<file path="config.mk">
export PLATFORM = ihp-sg13g2
export DESIGN_NAME = score_keeper
export DESIGN_NICKNAME = d
export VERILOG_FILES = /design/src/rtl/score_keeper.sv
export SDC_FILE = /design/constraint.sdc
export NUM_CORES = 1
export LEC_CHECK = 0
export ABC_CLOCK_PERIOD_IN_PS = 5500
export BUFFER_PORTS_ARGS = -buffer_cell sg13g2_buf_2
export CORE_ASPECT_RATIO = 0.9
export CORE_UTILIZATION = 40
export DETAILED_ROUTE_END_ITERATION = 12
export GPL_TIMING_DRIVEN = 0
export SYNTH_ARGS = -nofsm -noshare
export SYNTH_HDL_FRONTEND = slang
export SYNTH_SLANG_ARGS = --single-unit
</file>
<file path="constraint.sdc">
create_clock -name clk -period 5.5 [get_ports clk]
set_input_delay 0.825 -clock clk [delete_from_list [all_inputs] [get_ports clk]]
set_output_delay 0.825 -clock clk [all_outputs]
set_load 0.01 [all_outputs]
</file>
<file path="src/rtl/score_keeper.sv">
// Game-score accumulator: turns gameplay event strobes into a saturating score,
// a persistent high score, the ghost-chain popup value and a one-shot extra life.
module score_keeper #(
  parameter logic [15:0] MAX_SCORE      = 16'd9999,
  parameter logic [15:0] PELLET_PTS     = 16'd10,
  parameter logic [15:0] POWER_PTS      = 16'd50,
  parameter logic [10:0] GHOST_BASE_PTS = 11'd200,
  parameter logic [15:0] EXTRA_LIFE_AT  = 16'd5000
) (
  input  logic        clk,
  input  logic        rst,
  input  logic [1:0]  MODE,
  input  logic        pellet_eaten,
  input  logic        power_eaten,
  input  logic        ghost_eaten,
  input  logic        fright_end,
  input  logic        fruit_eaten,
  input  logic [10:0] fruit_pts,
  output logic [15:0] score,
  output logic [15:0] high_score,
  output logic        extra_life,
  output logic [10:0] ghost_pts
);

  localparam logic [1:0] GAME_MODE_LOADING = 2'd0;
  localparam logic [1:0] GAME_MODE_READY   = 2'd1;
  localparam logic [1:0] GAME_MODE_PLAYING = 2'd2;
  localparam logic [1:0] GAME_MODE_FAIL    = 2'd3;

  logic [15:0] score_r;
  logic [15:0] high_score_r;
  logic        extra_life_r;
  logic [10:0] ghost_pts_r;
  logic [1:0]  chain_idx_r;
  logic        life_awarded_r;
  logic [1:0]  mode_r;

  logic        playing_s;
  logic        new_game_s;
  logic [16:0] ghost_val_s;
  logic [16:0] add_s;
  logic [16:0] sum_s;
  logic [15:0] nxt_s;
  logic [1:0]  chain_nxt_s;
  logic        life_hit_s;

  // Decode mode, form the per-cycle point sum and the saturated next score.
  always_comb begin
    playing_s   = 1'b0;
    new_game_s  = 1'b0;
    ghost_val_s = {6'd0, GHOST_BASE_PTS} << chain_idx_r;
    add_s       = 17'd0;
    case (MODE)
      GAME_MODE_PLAYING: playing_s  = 1'b1;
      GAME_MODE_READY:   new_game_s = (mode_r != GAME_MODE_READY);
      GAME_MODE_LOADING: playing_s  = 1'b0;
      GAME_MODE_FAIL:    playing_s  = 1'b0;
      default:           playing_s  = 1'b0;
    endcase
    if (pellet_eaten) add_s = add_s + {1'b0, PELLET_PTS};
    else              add_s = add_s;
    if (power_eaten)  add_s = add_s + {1'b0, POWER_PTS};
    else              add_s = add_s;
    if (ghost_eaten)  add_s = add_s + ghost_val_s;
    else              add_s = add_s;
    if (fruit_eaten)  add_s = add_s + {6'd0, fruit_pts};
    else              add_s = add_s;
    sum_s = {1'b0, score_r} + add_s;
    if (sum_s > {1'b0, MAX_SCORE}) nxt_s = MAX_SCORE;
    else                           nxt_s = sum_s[15:0];
    // A chain restart wins over a same-cycle ghost; that ghost was already paid at the old index.
    if (power_eaten || fright_end)            chain_nxt_s = 2'd0;
    else if (ghost_eaten && chain_idx_r != 2'd3) chain_nxt_s = chain_idx_r + 2'd1;
    else                                       chain_nxt_s = chain_idx_r;
    life_hit_s = !life_awarded_r && (score_r < EXTRA_LIFE_AT) && (nxt_s >= EXTRA_LIFE_AT);
  end

  // Score, high score, chain and extra-life state.
  always_ff @(posedge clk) begin
    if (rst) begin
      score_r        <= 16'd0;
      high_score_r   <= 16'd0;
      extra_life_r   <= 1'b0;
      ghost_pts_r    <= 11'd0;
      chain_idx_r    <= 2'd0;
      life_awarded_r <= 1'b0;
      mode_r         <= GAME_MODE_LOADING;
    end else begin
      mode_r       <= MODE;
      extra_life_r <= 1'b0;
      if (new_game_s) begin
        score_r        <= 16'd0;
        chain_idx_r    <= 2'd0;
        life_awarded_r <= 1'b0;
      end else if (playing_s) begin
        score_r     <= nxt_s;
        chain_idx_r <= chain_nxt_s;
        if (nxt_s > high_score_r) high_score_r <= nxt_s;
        if (life_hit_s) begin
          extra_life_r   <= 1'b1;
          life_awarded_r <= 1'b1;
        end
        if (ghost_eaten) ghost_pts_r <= ghost_val_s[10:0];
      end
    end
  end

  assign score      = score_r;
  assign high_score = high_score_r;
  assign extra_life = extra_life_r;
  assign ghost_pts  = ghost_pts_r;

endmodule

</file>
# Word-level counts from Yosys, hierarchy flattened
# Index checks and enable logic that the tools add are counted.
# totals
output_inout_bits,44
ram_bits,0
n_memories,0
regBits,49
latch_bits,0
in_bits,20
romBits,0
wordCells,45
# op_classes
multipliers,0
order_cmp,4
mux,10
n_div,0
n_eq_ne,4
addsub,5
shift,1
reduce_logical,12
n_bitwise,2
# op_table
operator,count
$mux W17,3
$add A16 B17 Y17,1
$add A17 B11 Y17,1
$add A17 B17 Y17,1
$add A17 B6 Y17 const B,1
$gt A17 B14 Y1 const B,1
$shl A8 B2 Y17 const A,1
$ge A16 B13 Y1 const B,1
$gt A16 B16 Y1,1
$lt A16 B13 Y1 const B,1
$mux W16,1
$reduce_and A3 Y1,2
$mux W2,2
$mux W4,1
$reduce_and A2 Y1,2
$logic_and A1 B1 Y1,3
$mux W1,3
$reduce_or A3 Y1,1
$add A2 B1 Y2 const B,1
$eq A2 B1 Y1 const B,1
$eq A2 B2 Y1 const B,1
$ne A2 B1 Y1 const B,1
$ne A2 B2 Y1 const B,1
$not A1 Y1,2
4 further kinds,4

# Depth between registers and ports, before layout
# Gate-level depths: netlist (run 1).
# depth
word_depth,13
ltp_mapped,30
mapped_depth_nobuf,21

# Worst setup path before layout (run 1)
# OpenSTA, ideal clock, no wires.
# synth_timing
path_type,input to register
startpoint,input port power_eaten
endpoint,"register high_score_r[2], in the netlist high_score[2]"
arrival_ns,4.289
required_ns,5.382
setup_time_ns,0.118
slack_ns,1.093
path_buffers,7
path_stages,28
cell_sequence,buf_4 > nor2b_1 > a22oi_1 > buf_4 > a21o_1 > buf_4 > a221oi_1 > or2_1 > buf_8 > a221oi_1 > or4_1 > buf_8 > xnor2_1 > nand3_1 > a21o_1 > nand4_1 > buf_4 > a221oi_1 > nor4_2 > nand2b_2 > or3_1 > nand4_1 > o21ai_1 > a221oi_1 > nor4_2 > nand2_2 > buf_4 > mux2_1
# synth_between
elab_chain_cells,10
# synth_rtl
element,line,source
from (decl),14,"input logic power_eaten,"
$mux W17 (*),62,"if (power_eaten) add_s = add_s + {1'b0, POWER_PTS};"
$add A17 B17 Y17,64,if (ghost_eaten) add_s = add_s + ghost_val_s;
$mux W17 (*),64,
$add A17 B11 Y17,66,"if (fruit_eaten) add_s = add_s + {6'd0, fruit_pts};"
$mux W17 (*),66,
$add A16 B17 Y17 (*),68,"sum_s = {1'b0, score_r} + add_s;"
$gt A17 B14 Y1,69,"if (sum_s > {1'b0, MAX_SCORE}) nxt_s = MAX_SCORE;"
$mux W16 (*),69,
$gt A16 B16 Y1,98,if (nxt_s > high_score_r) high_score_r <= nxt_s;
$reduce_and A3 Y1 (no source line),--,
to (signal assigned),98,
to (decl),31,logic [15:0] high_score_r;
# Every way passes the cells marked *; elsewhere a longest branch is shown, timed or not.
# A chain may end at the register's enable or synchronous reset.

# Final worst setup path (run 1)
# layout_timing
startpoint,input port pellet_eaten
endpoint,"register high_score_r[7], in the netlist high_score[7]"
# layout_between
elab_chain_cells,12
# layout_rtl
element,line,source
from (decl),13,"input logic pellet_eaten,"
$mux W4 (*),60,"if (pellet_eaten) add_s = add_s + {1'b0, PELLET_PTS};"
$add A17 B6 Y17,62,
$mux W17 (*),62,
$add A17 B17 Y17,64,
$mux W17 (*),64,
$add A17 B11 Y17,66,
$mux W17 (*),66,
$add A16 B17 Y17 (*),68,
$gt A17 B14 Y1,69,
$mux W16 (*),69,
$gt A16 B16 Y1,98,
$reduce_and A3 Y1 (no source line),--,
# Marks and branches as above.

==> impl_results.md, run 1 <==
- Status: completed
- First-pass GRT wire length: 35,200 um
- Cell area after layout: 10,400 um^2
- Layout Area Growth over Synthesis: 15.6%
- Max-slew violation count: 0
- Final Skew: 3.70 ps
- Antenna fix cells: 0
- Clk buf depth: 2
- Sequential cell area fraction in the yosys report: 0.229
- Placed insts: 871
- Worst setup margin: ~280 ps
- Post-Synthesis Cell Area: 8990 um^2
- Pwr/cell area: 98.6 nW/um^2
- Period utilization: 0.949
- # Taps: 0
- Initial Util: 0.408
- Most numerous cell on the critical path: a221oi_1
- Wire length per cell: approximately 25 um
- Synth Instances: 750
- Synth area leaders: dfrbpq_1, nor2_1, a21oi_1
- Final hold vios: 0
- Max-Cap Viols: 0
- Top-level I/O count: 64
- CTS tree: built
- Nets: 922
- Number of hold buffers added after CTS: 0
- Core footprint: 22,000 um^2
- Static Leak: 755 nW
- CP Data Required Time: approximately 5600 ps
- Root buf cell: buf_8
- #FFs+latches synth: 42
- DRC viols: 0
- Setup CP Type: in -> reg
- Most frequent cell after synthesis: nor2_1
- Min Tclk post-route: around 5200 ps
- Fraction of layout cells with a size suffix above 1: 0.126
- Pins over their fanout limit: 0
- Dominant synthesized flop cell: dfrbpq_1
- Pre-antenna DRT Iters: 6
- Drt total wl: around 23,000 um
- Dpl ws: -44.9 ps
- Final setup fails: 0
- Slew HR: 0.865
- CTS Buf Count: 9
- Synth top cells by count: nor2_1, a21oi_1, nand2_1, o21ai_1, dfrbpq_1
- Distinct cells, synth: 37
- Dpl hpwl: between 15,000 and 20,000 um
- Routability congestion estimate: 0.483
- H-tree Lvls: 3
- CP Capture Type: flip-flop
- Count of clock tree sinks: 42
- Yosys warnings: 1
- Final ANT Viol Nets: 0
- Peak supply drop: 1.85 mV
- Site row count: 37
- Chip width: 193 um
- Clock Latency Late Sink: approximately 180 ps
- Slowest cell on the critical path: a221oi_1
- Die height: 177 um
- Iteration-0 DRC Markers: 427
- Via density per instance: roughly 6.3
- Worst Hold Slack: 294 ps
- Worst slew pin tran: 338 ps
- Startpoint Class: input port
- PortBufs: between 40 and 50
- Gr ovfl total: 0
- Crit Path Max Fanout: 8
- Crit path DAT: around 5300 ps
- Die area: 34,200 um^2
- Maximum clock frequency: 0.192 GHz
- Initial antenna violation count: 0
- Max stage delay on crit path: 230 ps
- Gr usage total: 0.0881
- Largest net degree at the start of global routing: 9
- Post-DP Area: 9950 um^2
- Vias in the first global route: approximately 5,600
- Synth top area share: 0.229
- PnR Total Power: 0.00102 W
- Top cell type by total area after synthesis: dfrbpq_1
- Syn avg cell area: 12.0 um^2
- Non-filler cells, final: 906
- Clk pin slew, worst setup/hold paths: 30 ps
- Vias: 5,704
- Hold crit path type: reg -> reg
stage by stage:
step	setup TNS, ps	utilization
after detailed placement	-244	0.452
after global placement	0	0.443
after global routing	-38.6	0.472
after CTS	0	0.463
final	0	0.472
after floorplan	0	-
critical path, delay by kind of cell:
| kind | cells | cell delay [ps] |
|---|---|---|
| AOI/OAI and AO/OA | 12 | 1790 |
| and+or+nand+nor | 9 | 1140 |
| buffers and inverters | 12 | 1510 |
area by class of cell:
class                   count  area, um^2
plain buffers              62         622
clock buffers               9         212
clock inverters             6        32.7
fillers                  1448       11600
inverters                  38         207
multi-input cells         606        6120
flip-flops and latches     42        2060
tie cells                  49         356
repair buffers             94         784
repair_timing:
| action | 4_1_cts | 5_1_grt |
|---|---|---|
| resized for setup | 0 | 6 |
| setup buffers | 0 | 20 |
| endpoints found under the setup margin | 0 | 14 |
final timing paths:
check                                            startpoint                     endpoint  slack [ps]  cells past startpoint
worst max register to register  chain_idx_r[1]$_SDFFE_PP0P_   high_score[7]$_SDFFE_PP0P_         790                     31
worst max-delay path                           pellet_eaten   high_score[7]$_SDFFE_PP0P_         280                     33
worst min register to register  life_awarded_r$_SDFFE_PP0P_  life_awarded_r$_SDFFE_PP0P_         290                      2
worst min-delay path            life_awarded_r$_SDFFE_PP0P_  life_awarded_r$_SDFFE_PP0P_         290                      2
flip-flops by register name, summed over array words and instances, names as in the netlist:
signal / flops
ghost_pts: 8
chain_idx_r: 2
score: 14
extra_life: 1
life_awarded_r: 1
high_score: 14
mode_r: 2
routing by layer:
layer | up-vias | wire, um | global-route usage
Metal5 | - | 27 | 0
Metal4 | 4 | 953 | 0
Metal3 | 193 | 11100 | 0.157
Metal2 | 2562 | 10500 | 0.199
Metal1 | 2945 | - | -
where the power goes:
part	switching (W)	internal [W]	total [W]
registers	0.0000130	0.000437	0.000450
logic	0.000215	0.000143	0.000358
clock network	0.0000916	0.000124	0.000216
cells in the final DEF, fill, tap and decap left out, drive strengths merged:
cell type,count
inv,44
or4,7
and3,8
a21o,23
nor2,104
and4,6
a22oi,18
nand3b,11
o21ai,47
mux2,9
and2,18
nand2b,19
nand3,33
nor4,24
a21oi,62
a221oi,28
tielo,7
or2,11
nand2,68
nor2b,16
xnor2,25
buf,165
tiehi,42
xor2,8
nor3,29
nand4,26
dfrbpq,42
or3,6
kinds of logic after synthesis:
logic type,share of synthesized area
XOR/XNOR,0.0533
multiplexers,0.0182
AND/OR/NAND/NOR,0.396
buffers and inverters,0.0923
flip-flops,0.229
AO/OA/AOI/OAI,0.210
other,0.00162
Note: power is estimated with default switching activity, not from simulation.
==> run 2: changes to the inputs <==
--- a/config.mk
+++ b/config.mk
@@ -6,11 +6,12 @@
 export NUM_CORES = 1
 export LEC_CHECK = 0
 export ABC_CLOCK_PERIOD_IN_PS = 5500
-export BUFFER_PORTS_ARGS = -buffer_cell sg13g2_buf_2
 export CORE_ASPECT_RATIO = 0.9
-export CORE_UTILIZATION = 40
+export CORE_UTILIZATION = 50
 export DETAILED_ROUTE_END_ITERATION = 12
+export DONT_BUFFER_PORTS = 1
 export GPL_TIMING_DRIVEN = 0
+export PLACE_DENSITY = 0.65
 export SYNTH_ARGS = -nofsm -noshare
 export SYNTH_HDL_FRONTEND = slang
 export SYNTH_SLANG_ARGS = --single-unit
==> impl_results.md, run 2 (synthesis results as in run 1) <==
- Cell count along the critical path: 30
- CTS Buf Count: 9
- Vias: 5,704
- Most common cell after layout, fill and taps aside: nor2_1
- Die height: 162 um
- Site row count: 33
- Number of hold buffers added after CTS: 0
- Slowest cell on the critical path: nor4_2
- Gr ovfl total: 0
- CTS tree: built
- Chip width: 176 um
- Crit path launch: ghost_eaten
- Die area: 28,600 um^2
- # Taps: 0
- Clk buf depth: 2
- Hold crit path type: reg -> reg
- Setup CP Type: in -> reg
- Wire length per cell: roughly 27 um
- Status: completed
- Antenna fix cells: 0
- Placed insts: just over 800
- Layout Area Growth over Synthesis: 11.0%
- Reg2Reg Setup Slack: 670 ps
- Gr usage total: 0.108
- Vias in the first global route: 5,494
- Initial Util: 0.512
- Dpl hpwl: around 19,000 um
- First-pass GRT wire length: 35,900 um
- PnR Total Power: 0.00101 W
- Worst slew pin tran: 327 ps
- Clock Latency Late Sink: 180 ps
- Static Leak: 506 nW
- Most numerous cell on the critical path: o21ai_1
- Max stage delay on crit path: 300 ps
- Pwr/cell area: 101 nW/um^2
- Clk pin slew, worst setup/hold paths: 30 ps
- Peak supply drop: between 3 and 4 mV
- Buf/Inv on CP: 9
- Max-Cap Viols: 0
- CP Data Required Time: 5560 ps
- Worst Hold Path Cells: 2
- Top-level I/O count: 64
- Final hold vios: 0
- Core footprint: 17,500 um^2
- Final setup fails: 0
- Worst r2r dst: high_score[7]$_SDFFE_PP0P_
- Drt total wl: 22,900 um
- Hold Crit Start: life_awarded_r$_SDFFE_PP0P_
- Final Skew: 2.74 ps
- Hold path endpoint: life_awarded_r$_SDFFE_PP0P_
- Iteration-0 DRC Markers: 365
- Initial antenna violation count: 0
- Pins over their fanout limit: 0
- R2r startpoint: chain_idx_r[1]$_SDFFE_PP0P_
- CP Capture Type: flip-flop
- Non-filler cells, final: 859
- H-tree Lvls: 3
- Pre-antenna DRT Iters: 5
- CP top delay family: simple AND/OR/NAND/NOR gates
- Fraction of layout cells with a size suffix above 1: 0.0792
- DRC viols: 0
- Routability congestion estimate: 0.505
- Fin util: 0.569
- Startpoint Class: input port
- Root buf cell: buf_8
- Crit Path Max Fanout: 8
- Min Tclk post-route: 5230 ps
- Largest net degree at the start of global routing: 9
- Maximum clock frequency: ~0.19 GHz
- Final ANT Viol Nets: 0
- Storage element area: 2060 um^2
- Via density per instance: 6.64
- Crit path DAT: 5290 ps
- PortBufs: 0
- FILL cells: around 1,100
- Worst R2R Path Depth: 30
- Count of clock tree sinks: 42
- Slew HR: 0.869
- Area of the multi-input gates: between 6000 and 7000 um^2
- Nets: 875
- Max-slew violation count: 0
- Most frequent cells in the layout: nor2_1, buf_1, a21oi_1
- Worst Hold Slack: 306 ps
- Period utilization: 0.952
==> run 2: cell types whose count changed in the layout (fill, tap and decap cells not counted), sizes merged <==
cell	before	now
buf	165	118
==> run 2: per-layer routing <==
metal	wire, um	GRT usage	part of all wire	vias up
Metal3	11000	0.183	0.48	187
Metal4	952	0.00302	0.042	5
Metal2	10900	0.252	0.47	2661
Metal5	44	0	0.0019	-
Metal1	-	-	-	2851
==> run 2: cell type report <==
type,instances,share of cell area
buffer,62,0.0624
sequential,42,0.206
tie,49,0.0356
inverter,38,0.0207
clock buffer,9,0.0213
timing repair buffer,47,0.0367
multi-input combinational,606,0.614
clock inverter,6,0.00327
==> run 2: power by group <==
| group | internal (W) | switching, W |
|---|---|---|
| registers | 0.000437 | 0.0000182 |
| clock network | 0.000124 | 0.0000874 |
| logic | 0.000134 | 0.000211 |
==> run 2: per-stage QoR <==
stage               cell area [um^2]  setup slack [ps]  TNS (ps)
detailed placement              9520              -118      -988
CTS                             9770              43.8         0
finish                          9980               265         0
global placement                9330               492         0
floorplan                       9330              1090         0
global route                    9980             -19.8     -33.2
==> run 2: how the worst max path moves through the flow <==
stage | end
final | high_score[7]$_SDFFE_PP0P_
after global routing | high_score[4]$_SDFFE_PP0P_
after CTS | high_score[1]$_SDFFE_PP0P_
after detailed placement | high_score[1]$_SDFFE_PP0P_
after global placement | high_score[1]$_SDFFE_PP0P_
after floorplan | high_score[2]$_SDFFE_PP0P_
==> run 2: repair_timing <==
| item | in CTS | in global routing |
|---|---|---|
| setup endpoints to repair | 0 | 14 |
| resized for setup | 0 | 9 |
| setup buffers | 0 | 20 |
==> run 2: worst min-delay path: cells and delay by family (launching register included) <==
| family | cells | cell delay (ps) |
|---|---|---|
| buffers and inverters | 1 | 30 |
| AO/OA/AOI/OAI | 1 | 60 |
| flip-flops | 1 | 180 |
==> run 3: changes to the inputs <==
--- a/config.mk
+++ b/config.mk
@@ -5,13 +5,14 @@
 export SDC_FILE = /design/constraint.sdc
 export NUM_CORES = 1
 export LEC_CHECK = 0
+export ABC_AREA = 1
 export ABC_CLOCK_PERIOD_IN_PS = 5500
 export CORE_ASPECT_RATIO = 0.9
 export CORE_UTILIZATION = 50
 export DETAILED_ROUTE_END_ITERATION = 12
 export DONT_BUFFER_PORTS = 1
 export GPL_TIMING_DRIVEN = 0
-export PLACE_DENSITY = 0.65
+export PLACE_DENSITY = 0.66
 export SYNTH_ARGS = -nofsm -noshare
 export SYNTH_HDL_FRONTEND = slang
 export SYNTH_SLANG_ARGS = --single-unit
==> impl_results.md, run 3 <==
- Post-synthesis xor/xnor area fraction: 0.0380
- H-tree Lvls: 3
- Startpoint Class: input port
- Die area: 22,200 um^2
- Most common cell after layout, fill and taps aside: nand2_1
- CP Data Required Time: 5610 ps
- Gr ovfl total: 0
- Reg2Reg Setup Slack: roughly 1500 ps
- Final setup fails: 0
- Clk pin slew, worst setup/hold paths: 40 ps
- Gr usage total: 0.0840
- Slew HR: 0.883
- Distinct cells, synth: 33
- Initial antenna violation count: 0
- Vias: about 3,400
- Final ANT Viol Nets: 0
- Mux cell area share after synthesis: 0
- Peak supply drop: 2.70 mV
- Compound-gate portion of the synthesized area: 0.108
- CTS tree: built
- Pre-antenna DRT Iters: 4
- Largest family of logic cells by synthesized area: simple AND/OR/NAND/NOR gates
- Setup_tns: 0 ps
- Dominant synthesized flop cell: dfrbpq_1
- Antenna fix cells: 0
- Initial Util: 0.513
- Core footprint: 12,700 um^2
- Fraction of layout cells with a size suffix above 1: 0.149
- Crit path DAT: 4600 ps
- Drt total wl: 13,200 um
- Most frequent cells in the layout: nand2_1, inv_1, nand3_1
- Vias in the first global route: 3,412
- Post-DP Area: 6930 um^2
- Max-Cap Viols: 0
- Site row count: 28
- Worst setup margin: 1010 ps
- Static Leak: around 380 nW
- Chip width: ~160 um
- Clock Latency Late Sink: between 200 and 250 ps
- Max stage delay on crit path: approximately 220 ps
- First-pass GRT wire length: 21,100 um
- Maximum clock frequency: 0.223 GHz
- PortBufs: 0
- Number of gates resized after CTS: 0
- Dpl ws: 802 ps
- Count of clock tree sinks: 42
- Root buf cell: buf_4
- Final hold vios: 0
- Period utilization: 0.816
- Synth top area share: 0.317
- Wire length per cell: 21.1 um
- Nets: 640
- Via density per instance: 5.44
- Synth area leaders: dfrbpq_1, nand2_1, nand3_1
- Most numerous cell on the critical path: nand2_2
- CP Capture Type: flip-flop
- Status: completed
- Worst Hold Slack: 312 ps
- # Taps: 0
- Hold crit path type: reg -> reg
- Synth Instances: 549
- Most frequent cell after synthesis: nand2_1
- Slowest cell on the critical path: buf_1
- Number of hold buffers added after CTS: 0
- RSZ-0062 raised after global routing: no
- Post-CTS Setup Repair Bufs: 0
- Placed insts: 609
- Dpl hpwl: 11,100 um
- #FFs+latches synth: 42
- Layout Area Growth over Synthesis: 9.22%
- Crit Path Max Fanout: 8
- Top cell type by total area after synthesis: dfrbpq_1
- CTS Buf Count: 9
- Syn avg cell area: 11.8 um^2
- Pwr/cell area: 123 nW/um^2
- Pins over their fanout limit: 0
- Yosys warnings: 1
- Simple-gate share of the synthesized area: 0.438
- Post-Synthesis Cell Area: ~6500 um^2
- Non-filler cells, final: 624
- Iteration-0 DRC Markers: 223
- Max-slew violation count: 0
- Routability congestion estimate: 0.492
- Largest net degree at the start of global routing: 9
- Min Tclk post-route: 4490 ps
- Final Skew: around 6.7 ps
- Top-level I/O count: 64
- Setup CP Type: in -> reg
- Cell area after layout: 7090 um^2
- DRC viols: 0
- Worst slew pin tran: 294 ps
- Sequential cell area fraction in the yosys report: 0.317
- Synth top cells by count: nand2_1, inv_1, nand3_1, nor2_1, dfrbpq_1
- Clk buf depth: 2
- Die height: 143 um
## run 3: changes by cell type in the layout (fill, tap and decap cells not counted), moves of 27 or more
cell | before | now
nand2_1 | 59 | 102
buf_1 | 77 | 25
nor2_1 | 101 | 52
a221oi_1 | 28 | 1
nand2_2 | 9 | 40
## run 3: per-layer routing
metal | vias up | track usage | wire length [um]
Metal1 | 1866 | - | -
Metal2 | 1473 | 0.199 | 6510
Metal3 | 53 | 0.143 | 6410
Metal4 | 0 | 0.000634 | 257
Metal5 | - | 0 | 0
## run 3: per-stage QoR
stage               utilization  total power (W)
detailed placement        0.548         0.000733
floorplan                     -         0.000678
global placement          0.540         0.000723
finish                    0.561         0.000870
CTS                       0.561         0.000872
global route              0.561         0.000923
## run 3: power by group
| group | switching [W] | internal (W) | total [W] |
|---|---|---|---|
| logic | 0.000159 | 0.000101 | 0.000260 |
| clock network | 0.0000750 | 0.0000635 | 0.000139 |
| registers | 0.0000248 | 0.000446 | 0.000471 |
| total | 0.000259 | 0.000610 | 0.000870 |
## run 3: cell type report
type	instances	area, um^2
fill	724	5560
multi-input combinational	419	3790
sequential	42	2060
tie	49	356
inverter	63	356
buffer	23	278
clock buffer	9	131
timing repair buffer	13	94.3
clock inverter	6	32.7
## run 3: kinds of logic after synthesis
logic type,after synthesis
flops,42
simple gates,328
other cells,2
buf+inv,86
compound gates,74
xor+xnor,17
## run 3: final timing paths
check	from	end	depth (start not counted)
worst max-delay path	ghost_eaten	high_score[13]$_SDFFE_PP0P_	42
worst min-delay path	life_awarded_r$_SDFFE_PP0P_	life_awarded_r$_SDFFE_PP0P_	2
worst max register to register	chain_idx_r[1]$_SDFFE_PP0P_	high_score[13]$_SDFFE_PP0P_	39
worst min register to register	life_awarded_r$_SDFFE_PP0P_	life_awarded_r$_SDFFE_PP0P_	2
## run 3: worst max-delay path: cells and delay by family
family	cells	cell delay, ps
simple gates	33	2630
buf+inv	7	850
compound gates	1	160
xor+xnor	1	140
